`src/rtl/top_result_accumulator_pkg.sv`:
```
`default_nettype none
// +--------------------------------------------------------------------------+
// | Module  : top_result_accumulator_pkg                                     |
// | Brief   : Result-word field positions, FSM states and error bit indices. |
// | Revision: 1.0                                                            |
// +--------------------------------------------------------------------------+
package top_result_accumulator_pkg;

  localparam int RESULT_SUM_LSB    = 0;
  localparam int RESULT_SUM_MSB    = 37;
  localparam int RESULT_PCOEFF_LSB = 48;
  localparam int RESULT_PCOEFF_MSB = 50;

  localparam int ERR_BADSTART = 0;
  localparam int ERR_STRAY    = 1;
  localparam int ERR_OVERFLOW = 2;

  typedef enum logic [0:0] {
    ST_IDLE  = 1'b0,
    ST_ACCUM = 1'b1
  } state_e;

endpackage
`default_nettype wire

```
`src/rtl/top_result_accumulator_hold.sv`:
```
`default_nettype none
// +--------------------------------------------------------------------------+
// | Module  : top_result_accumulator_hold                                    |
// | Brief   : Single-entry valid/ready holding register for per-top totals.  |
// | Revision: 1.0                                                            |
// +--------------------------------------------------------------------------+
module top_result_accumulator_hold #(
  parameter int COUNT_W  = 32,
  parameter int SUM_W    = 64,
  parameter int PCOEFF_W = 40
) (
  input  logic                clock,
  input  logic                resetn,
  input  logic                load_i,
  input  logic [SUM_W-1:0]    sum_i,
  input  logic [PCOEFF_W-1:0] pcoeff_i,
  input  logic [COUNT_W-1:0]  count_i,
  input  logic                ready_i,
  output logic                valid_o,
  output logic [SUM_W-1:0]    sum_o,
  output logic [PCOEFF_W-1:0] pcoeff_o,
  output logic [COUNT_W-1:0]  count_o,
  output logic                accept_o,
  output logic                overflow_o
);

  logic                valid_q;
  logic [SUM_W-1:0]    sum_q;
  logic [PCOEFF_W-1:0] pcoeff_q;
  logic [COUNT_W-1:0]  count_q;

  assign accept_o   = valid_q & ready_i;
  // A load only fails when the held total is neither empty nor leaving this cycle.
  assign overflow_o = load_i & valid_q & ~ready_i;

  always_ff @(posedge clock or negedge resetn) begin
    if (!resetn) begin
      valid_q  <= 1'b0;
      sum_q    <= '0;
      pcoeff_q <= '0;
      count_q  <= '0;
    end else if (load_i && !overflow_o) begin
      valid_q  <= 1'b1;
      sum_q    <= sum_i;
      pcoeff_q <= pcoeff_i;
      count_q  <= count_i;
    end else if (accept_o) begin
      valid_q  <= 1'b0;
    end
  end

  assign valid_o  = valid_q;
  assign sum_o    = sum_q;
  assign pcoeff_o = pcoeff_q;
  assign count_o  = count_q;

endmodule
`default_nettype wire

```
`src/rtl/top_result_accumulator.sv`:
```
`default_nettype none
// +--------------------------------------------------------------------------+
// | Module  : top_result_accumulator                                         |
// | Brief   : Accumulates per-bot result words into one total per top.       |
// | Revision: 1.0                                                            |
// +--------------------------------------------------------------------------+
module top_result_accumulator
  import top_result_accumulator_pkg::*;
#(
  parameter int COUNT_W  = 32,
  parameter int SUM_W    = 64,
  parameter int PCOEFF_W = 40
) (
  input  logic                clock,
  input  logic                resetn,
  input  logic                startTop,
  input  logic [COUNT_W-1:0]  expectedBots,
  input  logic                resultValid,
  input  logic [63:0]         resultData,
  output logic                doneValid,
  input  logic                doneReady,
  output logic [SUM_W-1:0]    doneSum,
  output logic [PCOEFF_W-1:0] donePcoeff,
  output logic [COUNT_W-1:0]  doneCount,
  output logic                busy,
  output logic [2:0]          errSticky
);

  state_e              state_q;
  logic [COUNT_W-1:0]  exp_q, cnt_q, cnt_d, exp_w;
  logic [SUM_W-1:0]    sum_q, sum_d;
  logic [PCOEFF_W-1:0] pc_q, pc_d;
  logic [2:0]          err_q;
  logic                w_start, w_active, w_take, w_stray, w_complete;
  logic                w_overflow, w_accept;
  logic                unused_bits;

  assign w_start  = startTop & (state_q == ST_IDLE);
  assign w_active = (state_q == ST_ACCUM) | w_start;
  assign exp_w    = w_start ? expectedBots : exp_q;
  // A zero-length top completes on its start edge, so a word arriving with it has no home.
  assign w_take   = resultValid & ((state_q == ST_ACCUM) | (w_start & (expectedBots != '0)));
  assign w_stray  = resultValid & (state_q == ST_IDLE) & ~(w_start & (expectedBots != '0));

  always_comb begin
    sum_d = sum_q;
    pc_d  = pc_q;
    cnt_d = cnt_q;
    if (w_take) begin
      sum_d = sum_q + SUM_W'(resultData[RESULT_SUM_MSB:RESULT_SUM_LSB]);
      pc_d  = pc_q + PCOEFF_W'(resultData[RESULT_PCOEFF_MSB:RESULT_PCOEFF_LSB]);
      cnt_d = cnt_q + COUNT_W'(1);
    end
  end

  assign w_complete = w_active & (cnt_d == exp_w);

  always_ff @(posedge clock or negedge resetn) begin
    if (!resetn) begin
      state_q <= ST_IDLE;
      exp_q   <= '0;
      cnt_q   <= '0;
      sum_q   <= '0;
      pc_q    <= '0;
      err_q   <= '0;
    end else begin
      err_q[ERR_OVERFLOW] <= err_q[ERR_OVERFLOW] | w_overflow;
      err_q[ERR_STRAY]    <= err_q[ERR_STRAY] | w_stray;
      err_q[ERR_BADSTART] <= err_q[ERR_BADSTART] | (startTop & (state_q == ST_ACCUM));
      if (w_start) begin
        exp_q <= expectedBots;
      end
      if (w_complete) begin
        state_q <= ST_IDLE;
        cnt_q   <= '0;
        sum_q   <= '0;
        pc_q    <= '0;
      end else if (w_active) begin
        state_q <= ST_ACCUM;
        cnt_q   <= cnt_d;
        sum_q   <= sum_d;
        pc_q    <= pc_d;
      end
    end
  end

  top_result_accumulator_hold #(
    .COUNT_W  (COUNT_W),
    .SUM_W    (SUM_W),
    .PCOEFF_W (PCOEFF_W)
  ) u_hold (
    .clock      (clock),
    .resetn     (resetn),
    .load_i     (w_complete),
    .sum_i      (sum_d),
    .pcoeff_i   (pc_d),
    .count_i    (cnt_d),
    .ready_i    (doneReady),
    .valid_o    (doneValid),
    .sum_o      (doneSum),
    .pcoeff_o   (donePcoeff),
    .count_o    (doneCount),
    .accept_o   (w_accept),
    .overflow_o (w_overflow)
  );

  assign busy        = (state_q == ST_ACCUM);
  assign errSticky   = err_q;
  assign unused_bits = ^{resultData[63:51], resultData[47:38], w_accept};

endmodule
`default_nettype wire
```
`config.mk`:
```
export PLATFORM = asap7
export DESIGN_NAME = top_result_accumulator
export DESIGN_NICKNAME = d
export VERILOG_FILES = /design/src/rtl/top_result_accumulator_pkg.sv /design/src/rtl/top_result_accumulator_hold.sv /design/src/rtl/top_result_accumulator.sv
export SDC_FILE = /design/constraint.sdc
export NUM_CORES = 1
export LEC_CHECK = 0
export ABC_AREA = 1
export BUFFER_PORTS_ARGS = -buffer_cell BUFx2_ASAP7_75t_R
export CORE_AREA = 3 3 30.8 22.7
export CORNER = WC
export CTS_CLUSTER_SIZE = 10
export DETAILED_ROUTE_END_ITERATION = 10
export DIE_AREA = 0 0 33.8 25.7
export PLACE_DENSITY_LB_ADDON = 0.3
export SYNTH_ARGS = -nofsm -noshare
export SYNTH_HDL_FRONTEND = slang
export SYNTH_SLANG_ARGS = --single-unit
```
`constraint.sdc`:
```
# times in ps, capacitances in fF
create_clock -name clock -period 961 [get_ports clock]
set_clock_uncertainty 15 [all_clocks]
set_input_delay 48.05 -clock clock [delete_from_list [all_inputs] [get_ports clock]]
set_output_delay 48.05 -clock clock [all_outputs]
set_load 0.5 [all_outputs]
```
`asap7_excerpts/config.mk`:
```
# Excerpt of asap7/config.mk
# The design's config.mk overrides what is set with ?=.
export DONT_USE_CELLS          = *x1p*_ASAP7* *xp*_ASAP7*
export DONT_USE_CELLS          += SDF* ICG*
export IO_PLACER_H             ?= M4
export IO_PLACER_V             ?= M5
export MIN_ROUTING_LAYER       ?= M2
export MIN_CLK_ROUTING_LAYER   ?= M4
export MAX_ROUTING_LAYER       ?= M7
```
`asap7_excerpts/tech.lef`:
```
# Excerpt of asap7/lef/asap7_tech_1x_201209.lef
LAYER M2
  TYPE ROUTING ;
  DIRECTION HORIZONTAL ;
  WIDTH 0.018 ;
  PITCH 0.045 0.036 ;
END M2
LAYER M3
  TYPE ROUTING ;
  DIRECTION VERTICAL ;
  PITCH 0.036 ;
  WIDTH 0.018 ;
END M3
LAYER M4
  TYPE ROUTING ;
  DIRECTION HORIZONTAL ;
  PITCH 0.048 ;
  WIDTH 0.024 ;
END M4
LAYER M5
  TYPE ROUTING ;
  DIRECTION VERTICAL ;
  PITCH 0.048 ;
  WIDTH 0.024 ;
END M5
LAYER M6
  TYPE ROUTING ;
  DIRECTION HORIZONTAL ;
  PITCH 0.064 ;
  WIDTH 0.032 ;
END M6
LAYER M7
  TYPE ROUTING ;
  DIRECTION VERTICAL ;
  PITCH 0.064 ;
  WIDTH 0.032 ;
  TYPE ROUTING ;
  DIRECTION VERTICAL ;
END M7
# Excerpt of asap7/lef/asap7sc7p5t_28_R_1x_220121a.lef
SITE asap7sc7p5t
  CLASS CORE ;
  SIZE 0.054 BY 0.270 ;
END asap7sc7p5t
```
`asap7_excerpts/setRC.tcl`:
```
# Excerpt of asap7/setRC.tcl
# Resistance in kohm and capacitance in fF, per um of wire. Final timing uses extracted values instead.
set_layer_rc -layer M2 -resistance 4.62311E-02 -capacitance 1.84542E-01
set_layer_rc -layer M3 -resistance 3.63251E-02 -capacitance 1.53955E-01
set_layer_rc -layer M4 -resistance 2.03083E-02 -capacitance 1.89434E-01
set_layer_rc -layer M5 -resistance 1.93005E-02 -capacitance 1.71593E-01
set_layer_rc -layer M6 -resistance 1.18619E-02 -capacitance 1.76146E-01
set_layer_rc -layer M7 -resistance 1.25311E-02 -capacitance 1.47030E-01
set_wire_rc -signal -resistance 3.23151E-02 -capacitance 1.73323E-01
set_wire_rc -clock -resistance 5.13971E-02 -capacitance 1.44549E-01
```
`asap7_excerpts/cells.lib`:
```
/* Parts of the Liberty data used for synthesis and timing (excerpt, values as in the source). It
   holds, for a selection of cell families, the type with the most instances after synthesis of the
   first run. It also covers part of the worst setup path after synthesis of the first run. Delay
   tables are given for some arcs of that path, cut to the rows and columns near its slews and
   loads. All files have the units and conditions of the first. Other cells, attributes and tables
   are omitted. */
/* asap7/lib/NLDM/asap7sc7p5t_INVBUF_RVT_SS_nldm_220122.lib.gz */
library (asap7sc7p5t_INVBUF_RVT_SS_nldm_211120) {
  delay_model : table_lookup;
  capacitive_load_unit (1,ff);
  leakage_power_unit : "1pW";
  time_unit : "1ps";
  voltage_unit : "1V";
  nom_temperature : 100;
  nom_voltage : 0.63;
  operating_conditions (PVT_0P63V_100C) {
    process : 1;
    temperature : 100;
    voltage : 0.63;
  }
  lu_table_template (delay_template_7x7_x1) {
    variable_1 : input_net_transition;
    variable_2 : total_output_net_capacitance;
  }
  cell (BUFx12f_ASAP7_75t_R) {
    area : 0.26244;
    pin (Y) {
      direction : output;
      function : "A";
      timing () {
        related_pin : "A";
        timing_sense : positive_unate;
        timing_type : combinational;
        cell_fall (delay_template_7x7_x1) {
          index_1 ("20, 40, 80");
          index_2 ("11.52, 23.04, 46.08");
          values ( \
            "32.5401, 38.3437, 48.5893", \
            "39.4659, 45.3064, 55.5714", \
            "49.6192, 55.7432, 66.1975" \
          );
        }
      }
    }
    pin (A) {
      direction : input;
      capacitance : 2.17579;
    }
  }
  cell (INVx1_ASAP7_75t_R) {
    area : 0.04374;
    leakage_power () {
      value : 707.158;
    }
    pin (Y) {
      direction : output;
      function : "!A";
      timing () {
        related_pin : "A";
        timing_sense : negative_unate;
        timing_type : combinational;
        cell_fall (delay_template_7x7_x1) {
          index_1 ("20, 40, 80, 160");
          index_2 ("1.44, 2.88");
          values ( \
            "17.2632, 24.2587", \
            "23.5335, 31.9242", \
            "32.2549, 44.0278", \
            "43.8698, 60.0924" \
          );
        }
      }
    }
    pin (A) {
      direction : input;
      capacitance : 0.578766;
    }
  }
}
/* asap7/lib/NLDM/asap7sc7p5t_OA_RVT_SS_nldm_211120.lib.gz */
library (asap7sc7p5t_OA_RVT_SS_nldm_211120) {
  lu_table_template (delay_template_7x7_x1) {
    variable_1 : input_net_transition;
    variable_2 : total_output_net_capacitance;
  }
  cell (OAI21x1_ASAP7_75t_R) {
    area : 0.11664;
    leakage_power () {
      value : 1909.21;
    }
    pin (Y) {
      direction : output;
      function : "(!A1 * !A2) + (!B)";
      timing () {
        related_pin : "A2";
        timing_sense : negative_unate;
        timing_type : combinational;
        cell_rise (delay_template_7x7_x1) {
          index_1 ("20, 40");
          index_2 ("0.72, 1.44");
          values ( \
            "18.913, 23.5581", \
            "23.016, 28.2691" \
          );
        }
      }
    }
    pin (A1) {
      direction : input;
      capacitance : 1.02824;
    }
    pin (A2) {
      direction : input;
      capacitance : 0.874367;
    }
    pin (B) {
      direction : input;
      capacitance : 1.16756;
    }
  }
}
/* asap7/lib/NLDM/asap7sc7p5t_SEQ_RVT_SS_nldm_220123.lib */
library (asap7sc7p5t_SEQ_RVT_SS_nldm_220123) {
  cell (DFFASRHQNx1_ASAP7_75t_R) {
    area : 0.37908;
    leakage_power () {
      value : 4004.39;
    }
    pin (QN) {
      direction : output;
      function : "IQN";
    }
    pin (CLK) {
      direction : input;
      capacitance : 0.433982;
    }
    pin (D) {
      direction : input;
      capacitance : 0.527811;
    }
    pin (RESETN) {
      direction : input;
      capacitance : 0.704025;
    }
    pin (SETN) {
      direction : input;
      capacitance : 1.02641;
    }
    ff (IQN,IQNN) {
      clear : "!SETN";
      clocked_on : "CLK";
      next_state : "!D";
      preset : "!RESETN";
    }
  }
}
/* asap7/lib/NLDM/asap7sc7p5t_SIMPLE_RVT_SS_nldm_211120.lib.gz */
library (asap7sc7p5t_SIMPLE_RVT_SS_nldm_211120) {
  lu_table_template (delay_template_7x7_x1) {
    variable_1 : input_net_transition;
    variable_2 : total_output_net_capacitance;
  }
  cell (NAND3x2_ASAP7_75t_R) {
    area : 0.2916;
    pin (Y) {
      direction : output;
      function : "(!A) + (!B) + (!C)";
      timing () {
        related_pin : "A";
        timing_sense : negative_unate;
        timing_type : combinational;
        cell_fall (delay_template_7x7_x1) {
          index_1 ("20, 40");
          index_2 ("5.76, 11.52");
          values ( \
            "24.3442, 36.9422", \
            "30.6452, 43.334" \
          );
        }
      }
    }
    pin (A) {
      direction : input;
      capacitance : 2.46724;
    }
    pin (B) {
      direction : input;
      capacitance : 2.40927;
    }
    pin (C) {
      direction : input;
      capacitance : 2.20627;
    }
  }
  cell (NOR2x1_ASAP7_75t_R) {
    area : 0.08748;
    leakage_power () {
      value : 1352.53;
    }
    pin (Y) {
      direction : output;
      function : "(!A * !B)";
      timing () {
        related_pin : "A";
        timing_sense : negative_unate;
        timing_type : combinational;
        cell_rise (delay_template_7x7_x1) {
          index_1 ("5, 10, 20, 40");
          index_2 ("0.72, 1.44");
          values ( \
            "13.9447, 18.5948", \
            "15.5768, 20.2614", \
            "18.4022, 23.1218", \
            "22.2957, 27.9085" \
          );
        }
      }
    }
    pin (A) {
      direction : input;
      capacitance : 0.940205;
    }
    pin (B) {
      direction : input;
      capacitance : 0.955654;
    }
  }
}
```
== Cells and area after synthesis of the first run, for the excerpt's cell types ==
{| class="wikitable"
|+ Instances and area
! cell type !! count !! total area (um2)
|-
| INVx1 || 422 || 18.458
|-
| OAI21x1 || 354 || 41.291
|-
| DFFASRHQNx1 || 309 || 117.136
|-
| NOR2x1 || 276 || 24.144
|-
| BUFx12f || 15 || 3.937
|-
| NAND3x2 || 2 || 0.583
|-
| other types (34) || 1,087 || 120.081
|-
| total || 2,465 || 325.630
|}

== Worst setup path after synthesis of the first run, arc by arc ==
OpenSTA, ideal clock, no wires.

* Kind: reg-to-reg
* Launch clock arrival: 0.0 ps

{| class="wikitable"
|+ Arc by arc
! cell type !! timing arc !! transitions !! input transition (ps) !! output load (fF) !! arc delay (ps) !! output arrival (ps)
|-
| DFFASRHQNx1 || CLK -> QN || rise -> rise || 0.0 || 3.94 || 103.4 || 103.4
|-
| NOR2x1 || A -> Y || rise -> fall || 76.4 || 2.99 || 48.6 || 152.0
|-
| NAND2x1 || A -> Y || fall -> rise || 50.7 || 1.49 || 36.0 || 188.0
|-
| NOR2x1 || A -> Y || rise -> fall || 40.3 || 1.41 || 28.3 || 216.2
|-
| AND2x2 || B -> Y || fall -> fall || 27.9 || 4.11 || 44.6 || 260.8
|-
| NAND3x1 || A -> Y || fall -> rise || 28.3 || 2.72 || 35.9 || 296.7
|-
| INVx1 || A -> Y || rise -> fall || 58.0 || 2.16 || 32.4 || 329.0
|-
| AOI21x1 || A1 -> Y || fall -> rise || 34.9 || 2.92 || 36.1 || 365.1
|-
| NOR2x2 || A -> Y || rise -> fall || 54.6 || 3.35 || 33.4 || 398.6
|-
| XOR2x1 || A -> Y || fall -> fall || 33.8 || 0.95 || 42.8 || 441.4
|-
| NOR2x1 || B -> Y || fall -> rise || 24.3 || 0.92 || 18.8 || 460.2
|-
| NAND2x1 || B -> Y || rise -> fall || 23.7 || 0.94 || 15.6 || 475.7
|-
| NOR2x1 || A -> Y || fall -> rise || 16.9 || 0.92 || 18.8 || 494.6
|-
| NAND2x1 || B -> Y || rise -> fall || 21.6 || 1.81 || 19.4 || 514.0
|-
| NOR2x2 || A -> Y || fall -> rise || 23.5 || 3.42 || 25.5 || 539.5
|-
| NAND3x2 || A -> Y || rise -> fall || 33.4 || 7.46 || 32.3 || 571.8
|-
| BUFx12f || A -> Y || fall -> fall || 46.1 || 13.17 || 41.9 || 613.7
|-
| BUFx6f || A -> Y || fall -> fall || 20.3 || 8.72 || 35.2 || 648.9
|-
| OAI21x1 || A2 -> Y || fall -> rise || 21.9 || 0.53 || 18.0 || 666.9
|}

* Arrival: 666.9 ps
* Data required time: 908.0 ps
* Setup slack: 241.1 ps

==> results of run 1 <==
## state kept, by name, summed over array words and instances (netlist names)
| register | cells |
|---|---|
| busy | 1 |
| cnt_q | 32 |
| errSticky | 3 |
| exp_q | 32 |
| pc_q | 40 |
| sum_q | 64 |
| u_hold.count_o | 32 |
| u_hold.pcoeff_o | 40 |
| u_hold.sum_o | 64 |
| u_hold.valid_o | 1 |
## per-layer routing
layer	vias to the layer above	track usage, %
M7	-	0
M1	8447	-
M6	0	0
M5	2	2.512
M2	12310	23.67
M3	1547	18.41
M4	218	3.678
## layout make-up
cell class              instances  area share (%)
inverters                     426           5.095
clock inverters                 3          0.2605
well taps                     181           1.429
flip-flops and latches        309           31.71
repair buffers                342           7.187
multi-input cells            1601           47.71
tie cells                     309           3.659
clock buffers                  37           2.948
## through the flow
| stage | setup slack [ps] | util [%] | hold WS, ps | instance area (sq um) | power (uW) |
|---|---|---|---|---|---|
| final | 49.97 | 68.46 | -3.749 | 369.4 | 1157 |
| after global routing | 26.31 | 68.46 | 0.8937 | 369.4 | 1199 |
| after CTS | 71.33 | 68.46 | 0.02486 | 369.4 | 1158 |
| after detailed placement | 81.80 | 65.07 | 61.55 | 351.1 | 837.7 |
| after global placement | 93.39 | 65.07 | 61.86 | 351.1 | 830.2 |
| after floorplan | 241.1 | - | 4.802 | 339.1 | 779.3 |
## power by group
part	internal, uW	leakage (uW)	switching, uW
logic	253	3.14	279
clock network	191	0.249	122
registers	273	0.691	34.5
## logic make-up (layout without fill, tap and decap cells)
logic type | Yosys count | after routing
adders and majority gates | 11 | 11
DFF | 309 | 309
AOI/OAI and AO/OA | 589 | 589
xor gates and xnor gates | 142 | 142
and+or+nand+nor | 859 | 859
buffers and inverters | 554 | 808
other | 1 | 309
## worst max-delay path, stage by stage (launching register included)
cell and delay [ps]:
DFFASRHQNx1_ASAP7_75t_R 106, BUFx2_ASAP7_75t_R 70, AND2x2_ASAP7_75t_R 47, OAI21x1_ASAP7_75t_R 50, AOI21x1_ASAP7_75t_R 38, BUFx6f_ASAP7_75t_R 61
NAND2x1_ASAP7_75t_R 45, NAND3x1_ASAP7_75t_R 31, NAND2x1_ASAP7_75t_R 20, NAND2x1_ASAP7_75t_R 23, NOR2x1_ASAP7_75t_R 28, NAND2x1_ASAP7_75t_R 27
NOR2x1_ASAP7_75t_R 34, NAND3x2_ASAP7_75t_R 42, BUFx6f_ASAP7_75t_R 49, BUFx6f_ASAP7_75t_R 69, OAI21x1_ASAP7_75t_R 39, OAI21x1_ASAP7_75t_R 19
## cell usage in the layout (no fill, tap or decap), drive strengths merged, types with 2 or more instances in the layout
cell type and instances:
XOR2 100, AO22 6, BUF 379, FA 3, NOR3 30, AND5 6, INV 427, OR5 5
AOI21 47, OAI21 354, AND3 48, NAND2 210, AO21 142, CKINVDC 2, OAI22 3, OA21 31
OR3 8, MAJ 8, TIEHI 309, DFFASRHQN 309, NOR2 370, OR4 3, NAND3 49, AND4 9
AOI22 3, AND2 118, XNOR2 42, OR2 3
## path summary, 6_finish.rpt
| path | start | to | slack, ps | cells past startpoint |
|---|---|---|---|---|
| max | busy | u_hold.pcoeff_o[34] | 50 | 17 |
| min | resetn | u_hold.count_o[6] | -4 | 4 |
| max reg2reg | busy | u_hold.pcoeff_o[34] | 50 | 17 |
| min reg2reg | u_hold.pcoeff_o[16] | u_hold.pcoeff_o[16] | 79 | 3 |
| max in group asynchronous | resetn | u_hold.sum_o[1] | 807 | 4 |
| min in group clock | expectedBots[15] | exp_q[15] | 8 | 4 |
==> flow_summary_export.csv, run 1 <==
group,metric,value,unit
die,die_w,33.80,um
die,initial_utilization,60.35,%
placement,dp_hpwl,5654,um
timing,maxClockFrequency,1098,MHz
yosys,synth_area_leaders,"DFFASRHQNx1_ASAP7_75t_R 36%, OAI21x1_ASAP7_75t_R 13%, NOR2x1_ASAP7_75t_R 7.4%",
timing,rsz_0062_raised_after_global_routing,"false",
die,ios,242,
route,route.final.wire_length,7274,um
yosys,syn-mean-instance-area,0.1321,sq um
timing,timing.hold.ws,-3.749,ps
clocking,post-cts-setup-buffer-count,0,
route,final_antenna_net_count,0,
yosys,postSynth.topFlopCell,"DFFASRHQNx1_ASAP7_75t_R",
timing,timing.final.max_slew_violations,47,
route,m2Wirelength,2606,um
clocking,numClockSinks,309,
finish,multi_input_comb_area,176.3,sq um
finish,num-nets-final,3129,
power,powerDensity,3132,nW/um^2
timing,timing.final.setup_violations,0,
placement,gp_congestion,0.5876,
placement,dp.cells,3081,
yosys,synth_simple_gate_area_share,26.80,%
setup_path,worst-endpoint-required,1035,ps
grt,grt_start_max_net_pins,95,
job,maxCapViolCount,0,
route,topRoutingLayerUsed,"M6",
setup_path,cp.arrival,985,ps
setup_path,critical_path_peak_fanout,42,
yosys,synthAdderAreaFrac,0.5104,%
yosys,dominant_combinational_cell_family_by_area_after_synthesis,"simple AND/OR/NAND/NOR gates",
yosys,yosys-top-cells-count,"422 x INVx1_ASAP7_75t_R, 354 x OAI21x1_ASAP7_75t_R, 309 x DFFASRHQNx1_ASAP7_75t_R",
power,total_leakage_power,4.076,uW
yosys,ys_async_sr_fraction,100.0,%
placement,placement.io_buffers,218,
yosys,synth_sequential_area_ratio,35.97,%
timing,period_minus_slack,911.0,ps
route,routed-via-count,22520,
clocking,tritoncts_buffer_count,36,
grt,grt_pass1_wl,11190,um
route,drtIter0Drc,420,
yosys,most_used_standard_cell_by_instance_count_after_synthesis,"INVx1_ASAP7_75t_R",
timing,slew-limit-headroom,-5.627,%
route,drt-pass1-iter-count,4,
die,design.die.area,868.7,sq um
clocking,insertion_delay,134,ps
finish,layout.filler_cells,2735,
yosys,synth_area_leader_cell,"DFFASRHQNx1_ASAP7_75t_R",
die,height_of_the_die,25.70,um
clocking,max-clock-path-buffers,3,
clocking,clockRootBuffer,"BUFx8_ASAP7_75t_R",
grt,grt_use_total,9.842,%
finish,fraction_of_layout_instances_using_a_drive_strength_above_1,26.07,%
setup_path,criticalPathCategory,"reg2reg",
run_status,violated_checks,"negative hold slack, max-slew violations",
finish,area.growth.synth_to_final,13.45,%
yosys,netlist.area_leader.share,35.97,%
yosys,syn_inst,2465,
clocking,postCtsHoldBufs,87,
die,row_count,72,
die,placeableCoreArea,539.6,sq um
yosys,synth.cell_area,325.6,sq um
clocking,cts_htree_levels,2,
timing,hold_viol_final,3,
timing,final.period_utilization,94.80,%
finish,final-instance-count-excl-fill,3208,
clocking,clock_tree_from_tritoncts,"built",
yosys,postSynthRegisterBits,309,
yosys,yosys.cell_types.count,40,
route,drc_errors,0,
grt,grt_remaining_overflow,0,
setup_path,worst_setup_path_start_kind,"flip-flop",
grt,grt_pass1_vias,20750,
worst_hold_path,hold_path.class,"in2async",
yosys,synth_compound_area_share,19.82,%
route,mean_number_of_vias_per_cell,7.021,
yosys,yosys.area_share.xor_xnor,6.998,%
route,detailroute.wirelength.m4,1064,um
finish,num_antenna_cells,0,
setup_path,critical_path.endpoint_type,"flip-flop",
route,wire_per_inst,2.267,um
clocking,cts.reportedPaths.clkPinSlew,16,ps
yosys,yosysWarningCount,1,
run_status,run_status,"complete, but fails checks",
timing,worstMarginPinSlew,338.0,ps
power,vdd_ir_drop_max,0.001469,V
route,m3_wirelength,3311,um
finish,sequential_cell_area,117.1,sq um
timing,fin_tns_setup,0,ps
Power figures use the tool's default switching activity.
==> run 2, diff against run 1 <==
==> constraint.sdc (replaced) <==
# times in ps, capacitances in fF
create_clock -name clock -period 961 [get_ports clock]
set_clock_uncertainty 15 [all_clocks]
set_input_delay 192.2 -clock clock [delete_from_list [all_inputs] [get_ports clock]]
set_output_delay 192.2 -clock clock [all_outputs]
set_load 0.5 [all_outputs]
==> run 2 against run 1 <==
Against the previous run:
- the flow now finishes without violations
- critical path type unchanged
- critical path depth rose by 2
- via count fell by 1.6%
- fmax rose by 0.35%
- cell count fell by 2.2%
- largest cell class unchanged
- highest routed layer is now M5
- non-clock buffer count fell by 71
- combinational power fell by 0.7%
- sequential share of layout area rose by 0.34 points
- clock-buffer cell count did not move
==> flow_summary_export.csv, run 2 (synthesized netlist as in run 1, its figures left out) <==
group,metric,value,unit
grt,grt_start_max_net_pins,80,
grt,grt_remaining_overflow,0,
power,powerDensity,3177,nW/um^2
clocking,numClockSinks,309,
timing,slew-limit-headroom,11.42,%
route,drtIter0Drc,429,
setup_path,cp.arrival,982,ps
timing,maxClockFrequency,1101,MHz
die,placeableCoreArea,539.6,sq um
die,height_of_the_die,25.70,um
timing,final.period_utilization,94.47,%
grt,grt_use_total,9.662,%
job,maxCapViolCount,0,
timing,hold_viol_final,0,
timing,timing.hold.ws,60.64,ps
setup_path,worst-endpoint-required,1035,ps
route,route.final.wire_length,7106,um
placement,gp_congestion,0.5786,
timing,timing.final.setup_violations,0,
die,initial_utilization,60.35,%
route,mean_number_of_vias_per_cell,7.065,
clocking,cts.reportedPaths.clkPinSlew,17,ps
worst_hold_path,hold_path.class,"in2async",
route,wire_per_inst,2.265,um
setup_path,worst_setup_path_start_kind,"flip-flop",
clocking,postCtsHoldBufs,0,
clocking,post-cts-setup-buffer-count,0,
grt,grt_pass1_vias,20360,
route,final_antenna_net_count,0,
power,seqPwrFrac,26.6,%
power,intPower,715.9,uW
route,detailroute.wirelength.m4,1035,um
clocking,tritoncts_buffer_count,36,
die,design.die.area,868.7,sq um
power,power_switching_share,37.99,%
power,p_total,1161,uW
timing,timing.final.max_slew_violations,0,
finish,sequential_cell_area,117.1,sq um
placement,detailed_place.area,353.1,sq um
setup_path,criticalPathCategory,"reg2reg",
timing,worstMarginPinSlew,283.4,ps
placement,dpl_worst_slack,15.88,ps
placement,placement.io_buffers,218,
route,drc_errors,0,
run_status,run_status,"finished, final reports clean",
route,m2Wirelength,2543,um
finish,num-nets-final,3058,
route,routed-via-count,22160,
clocking,clockRootBuffer,"BUFx8_ASAP7_75t_R",
power,combPwrFrac,45.9,%
die,ios,242,
clocking,clock_tree_from_tritoncts,"built",
die,die_w,33.80,um
grt,grt_pass1_wl,11010,um
finish,layout_commonest_cell,"INVx1_ASAP7_75t_R",
power,total_leakage_power,4.063,uW
power,vdd_ir_drop_max,0.001588,V
route,topRoutingLayerUsed,"M5",
die,row_count,72,
clocking,resize_count_post_cts,0,
finish,layout.filler_cells,2754,
finish,final_design_area_no_fill,365.5,sq um
clocking,cts_htree_levels,2,
placement,dp_hpwl,5697,um
route,m3_wirelength,3214,um
power,total_switching_power,441.0,uW
route,drt-pass1-iter-count,4,
finish,multi_input_comb_area,176.3,sq um
finish,num_antenna_cells,0,
finish,fraction_of_layout_instances_using_a_drive_strength_above_1,24.29,%
timing,final.setup.worst_slack,53.11,ps
clocking,insertion_delay,137,ps
setup_path,critical_path_peak_fanout,23,
setup_path,critical_path.endpoint_type,"flip-flop",
clocking,max-clock-path-buffers,3,
power,share_clk_of_total_power,27.5,%
timing,fin_tns_setup,0,ps
timing,rsz_0062_raised_after_global_routing,"false",
timing,period_minus_slack,907.9,ps
finish,most-common-layout-cells,"420 x INVx1_ASAP7_75t_R, 354 x OAI21x1_ASAP7_75t_R, 309 x DFFASRHQNx1_ASAP7_75t_R, 309 x TIEHIx1_ASAP7_75t_R, 276 x NOR2x1_ASAP7_75t_R",
finish,area.growth.synth_to_final,12.24,%
==> run 2: cell types whose count changed in the layout (fill, tap and decap cells not counted) <==
cell	previous run	this run
CKINVDCx16_ASAP7_75t_R	1	0
BUFx8_ASAP7_75t_R	7	6
CKINVDCx20_ASAP7_75t_R	0	2
BUFx5_ASAP7_75t_R	4	6
INVx8_ASAP7_75t_R	1	0
BUFx3_ASAP7_75t_R	5	10
BUFx2_ASAP7_75t_R	316	230
BUFx6f_ASAP7_75t_R	16	25
==> run 2: final cells by class <==
class	count	area share, %
Clock inverter	3	0.4069
Multi-Input combinational cell	1601	48.23
Timing Repair Buffer	271	6.044
Tap cell	181	1.444
Tie cell	309	3.698
Inverter	426	5.150
Clock buffer	37	2.980
Sequential cell	309	32.05
==> run 2: stage by stage <==
stage	cells	util, %
3_5_place_dp	3097	65.44
3_3_place_gp	3097	65.44
4_1_cts	3137	67.73
5_1_grt	3137	67.73
2_1_floorplan	2773	-
6_report	3137	67.73
==> run 2: final timing paths <==
check,from,endpoint,slack [ps],cells after the start
worst min-delay path,resetn,u_hold.count_o[3],61,1
min in group clock,u_hold.pcoeff_o[10],u_hold.pcoeff_o[10],79,3
worst min register to register,u_hold.pcoeff_o[10],u_hold.pcoeff_o[10],79,3
worst max register to register,cnt_q[0],u_hold.sum_o[35],53,19
worst max-delay path,cnt_q[0],u_hold.sum_o[35],53,19
max in group asynchronous,resetn,pc_q[16],650,2
==> run 2: worst max-delay path, cell delays in order (launching register included) <==
cell                     delay [ps]
DFFASRHQNx1_ASAP7_75t_R         126
NOR2x2_ASAP7_75t_R               59
NAND2x2_ASAP7_75t_R              50
NOR2x1_ASAP7_75t_R               46
NAND2x1_ASAP7_75t_R              48
NOR2x1_ASAP7_75t_R               38
XOR2x2_ASAP7_75t_R               49
NAND2x1_ASAP7_75t_R              33
INVx1_ASAP7_75t_R                22
OAI21x1_ASAP7_75t_R              28
NAND2x1_ASAP7_75t_R              20
NAND2x1_ASAP7_75t_R              23
NOR2x1_ASAP7_75t_R               24
NAND2x1_ASAP7_75t_R              27
NOR2x1_ASAP7_75t_R               32
NAND3x2_ASAP7_75t_R              42
BUFx6f_ASAP7_75t_R               58
BUFx6f_ASAP7_75t_R               55
OAI21x1_ASAP7_75t_R              22
OAI21x1_ASAP7_75t_R              19
==> run 2: power groups by stage <==
stage | clock network, uW | registers (uW) | logic [uW]
2_1_floorplan | 0 | 306 | 473
3_3_place_gp | 0 | 311 | 521
3_5_place_dp | 0 | 312 | 528
4_1_cts | 322 | 309 | 530
5_1_grt | 334 | 312 | 557
6_report | 320 | 309 | 532
==> run 2: metal layers <==
layer  track usage [%]  up-vias
M4               3.936      233
M2               22.86    12200
M3               17.97     1427
M1                   -     8305
M6                   0        0
M5               2.697        0
M7                   0        -
==> run 3, diff against run 2 <==
--- a/config.mk
+++ b/config.mk
@@ -7,11 +7,11 @@
 export LEC_CHECK = 0
 export ABC_AREA = 1
 export BUFFER_PORTS_ARGS = -buffer_cell BUFx2_ASAP7_75t_R
-export CORE_AREA = 3 3 30.8 22.7
+export CORE_AREA = 3 3 32.2 23.7
 export CORNER = WC
 export CTS_CLUSTER_SIZE = 10
 export DETAILED_ROUTE_END_ITERATION = 10
-export DIE_AREA = 0 0 33.8 25.7
+export DIE_AREA = 0 0 35.2 26.7
 export PLACE_DENSITY_LB_ADDON = 0.3
 export SYNTH_ARGS = -nofsm -noshare
 export SYNTH_HDL_FRONTEND = slang
==> run 3 against run 2 <==
Against the previous run:
- sequential cell count is the same
- critical path depth unchanged
- clock power shrank 2%
- core utilization fell by 6.0 points
- highest routed layer unchanged
==> flow_summary_export.csv, run 3 (synthesized netlist as in run 1, its figures left out) <==
group,metric,value,unit
power,seqPwrFrac,26.7,%
finish,layout_commonest_cell,"INVx1_ASAP7_75t_R",
finish,fraction_of_layout_instances_using_a_drive_strength_above_1,24.32,%
placement,gp_congestion,0.5855,
die,height_of_the_die,26.70,um
clocking,postCtsHoldBufs,0,
grt,grt_remaining_overflow,0,
setup_path,worst-endpoint-required,1035,ps
route,route.final.wire_length,7219,um
route,drc_errors,0,
grt,grt_start_max_net_pins,78,
placement,placement.io_buffers,218,
route,mean_number_of_vias_per_cell,7.078,
timing,worstMarginPinSlew,256.6,ps
die,placeableCoreArea,590.5,sq um
clocking,clockRootBuffer,"BUFx8_ASAP7_75t_R",
clocking,max-clock-path-buffers,3,
clocking,post-cts-setup-buffer-count,0,
route,drtIter0Drc,408,
route,m2Wirelength,2654,um
power,combPwrFrac,46.0,%
route,routed-via-count,22260,
timing,period_minus_slack,902.5,ps
timing,timing.hold.ws,61.62,ps
route,wire_per_inst,2.295,um
power,power_switching_share,37.81,%
placement,dp_hpwl,5764,um
setup_path,cp.arrival,976,ps
die,initial_utilization,55.15,%
setup_path,reg2reg_depth,19,
grt,grt_pass1_vias,20440,
setup_path,r2r-start,"cnt_q[0]",
power,total_leakage_power,4.031,uW
finish,most-common-layout-cells,"420 x INVx1_ASAP7_75t_R, 354 x OAI21x1_ASAP7_75t_R, 309 x DFFASRHQNx1_ASAP7_75t_R, 309 x TIEHIx1_ASAP7_75t_R, 276 x NOR2x1_ASAP7_75t_R",
setup_path,criticalPathCategory,"reg2reg",
run_status,run_status,"finished, final reports clean",
timing,hold_viol_final,0,
timing,final.period_utilization,93.91,%
setup_path,critical_path.endpoint_type,"flip-flop",
clocking,insertion_delay,135,ps
finish,area.growth.synth_to_final,11.97,%
die,ios,242,
power,powerDensity,3164,nW/um^2
clocking,cts_htree_levels,2,
setup_path,cpMaxStageDelayCell,"DFFASRHQNx1_ASAP7_75t_R",
die,row_count,75,
timing,fin_tns_setup,0,ps
setup_path,slack_of_the_worst_reg_to_reg_path,59,ps
job,maxCapViolCount,0,
route,detailroute.wirelength.m4,933,um
power,total_switching_power,436.3,uW
clocking,cts.reportedPaths.clkPinSlew,17,ps
timing,slew-limit-headroom,19.83,%
setup_path,worst_setup_path_start_kind,"flip-flop",
setup_path,worstPathCellList,"NOR2x2 -> NAND2x2 -> NOR2x1 -> NAND2x1 -> NOR2x1 -> XOR2x2 -> NAND2x1 -> INVx1 -> OAI21x1 -> NAND2x1 -> NAND2x1 -> NOR2x1 -> NAND2x1 -> NOR2x1 -> NAND3x2 -> BUFx6f -> BUFx6f -> OAI21x1 -> OAI21x1",
route,m3_wirelength,3302,um
power,vdd_ir_drop_max,0.001507,V
timing,maxClockFrequency,1108,MHz
grt,grt_use_total,9.126,%
finish,num-nets-final,3059,
timing,rsz_0062_raised_after_global_routing,"false",
finish,layout.filler_cells,3057,
grt,grt_pass1_wl,11110,um
timing,timing.final.max_slew_violations,0,
finish,num_antenna_cells,0,
setup_path,crit_top_cell,"NAND2x1_ASAP7_75t_R",
power,share_clk_of_total_power,27.2,%
clocking,clock_tree_from_tritoncts,"built",
die,die_w,35.20,um
setup_path,cp_slowest_stage_delay,125,ps
worst_hold_path,hold_path.class,"in2async",
clocking,numClockSinks,309,
setup_path,critical_path_peak_fanout,27,
setup_path,crit-reg2reg-capture,"u_hold.sum_o[47]",
route,drt-pass1-iter-count,4,
die,design.die.area,939.8,sq um
power,p_total,1154,uW
timing,timing.final.setup_violations,0,
route,final_antenna_net_count,0,
power,intPower,713.4,uW
clocking,tritoncts_buffer_count,36,
clocking,resize_count_post_cts,0,
==> run 3: cell count changes in the layout (fill, tap and decap cells not counted), sizes merged <==
cell / change
BUF: +1
CKINVDC: -1
INV: +1
==> run 3: worst max-delay path by stage <==
| stage | to | from | cells past startpoint |
|---|---|---|---|
| floorplan | sum_q[14] | expectedBots[26] | 19 |
| global placement | u_hold.pcoeff_o[15] | expectedBots[2] | 20 |
| detailed placement | u_hold.pcoeff_o[10] | expectedBots[2] | 20 |
| CTS | u_hold.pcoeff_o[10] | cnt_q[0] | 19 |
| global route | u_hold.pcoeff_o[10] | cnt_q[0] | 19 |
| finish | u_hold.sum_o[47] | cnt_q[0] | 19 |
==> run 3: layout make-up <==
type / instances / area, sq um / share of cell area [%]
multi-input combinational: 1601 / 176.3 / 48.34
sequential: 309 / 117.1 / 32.13
timing repair buffer: 272 / 21.53 / 5.906
inverter: 426 / 18.82 / 5.163
tie: 309 / 13.52 / 3.707
clock buffer: 37 / 10.89 / 2.987
tap: 188 / 5.482 / 1.504
clock inverter: 3 / 0.9623 / 0.2639
==> run 3: metrics by stage <==
stage          utilization [%]  setup slack, ps  instance area [sq um]  instances
4_1_cts                  61.75            68.20                  364.6       3145
3_5_place_dp             59.74            8.404                  352.7       3105
2_1_floorplan                -            153.9                  339.1       2773
5_1_grt                  61.75            21.18                  364.6       3145
6_report                 61.75            58.51                  364.6       3145
3_3_place_gp             59.74            18.02                  352.7       3105
==> run 3: metal layers <==
metal	vias up	global-route usage [%]	share of wire, %
M7	-	0	0
M6	0	0	0
M5	0	2.525	4.6
M4	220	3.219	13
M3	1403	17.31	46
M2	12330	21.63	37
M1	8306	-	-
==> run 3: power by group through the flow <==
stage / sequential [uW] / clock (uW) / combinational (uW)
floorplan: 306 / 0 / 473
global placement: 310 / 0 / 522
detailed placement: 311 / 0 / 528
CTS: 308 / 316 / 530
global route: 311 / 328 / 558
finish: 308 / 314 / 531
==> run 3: critical path, delay by kind of cell (launching register included) <==
family / cells / cell delay (ps)
simple gates: 12 / 424
xor+xnor: 1 / 47
flops: 1 / 125
buf+inv: 3 / 144
compound gates: 3 / 78
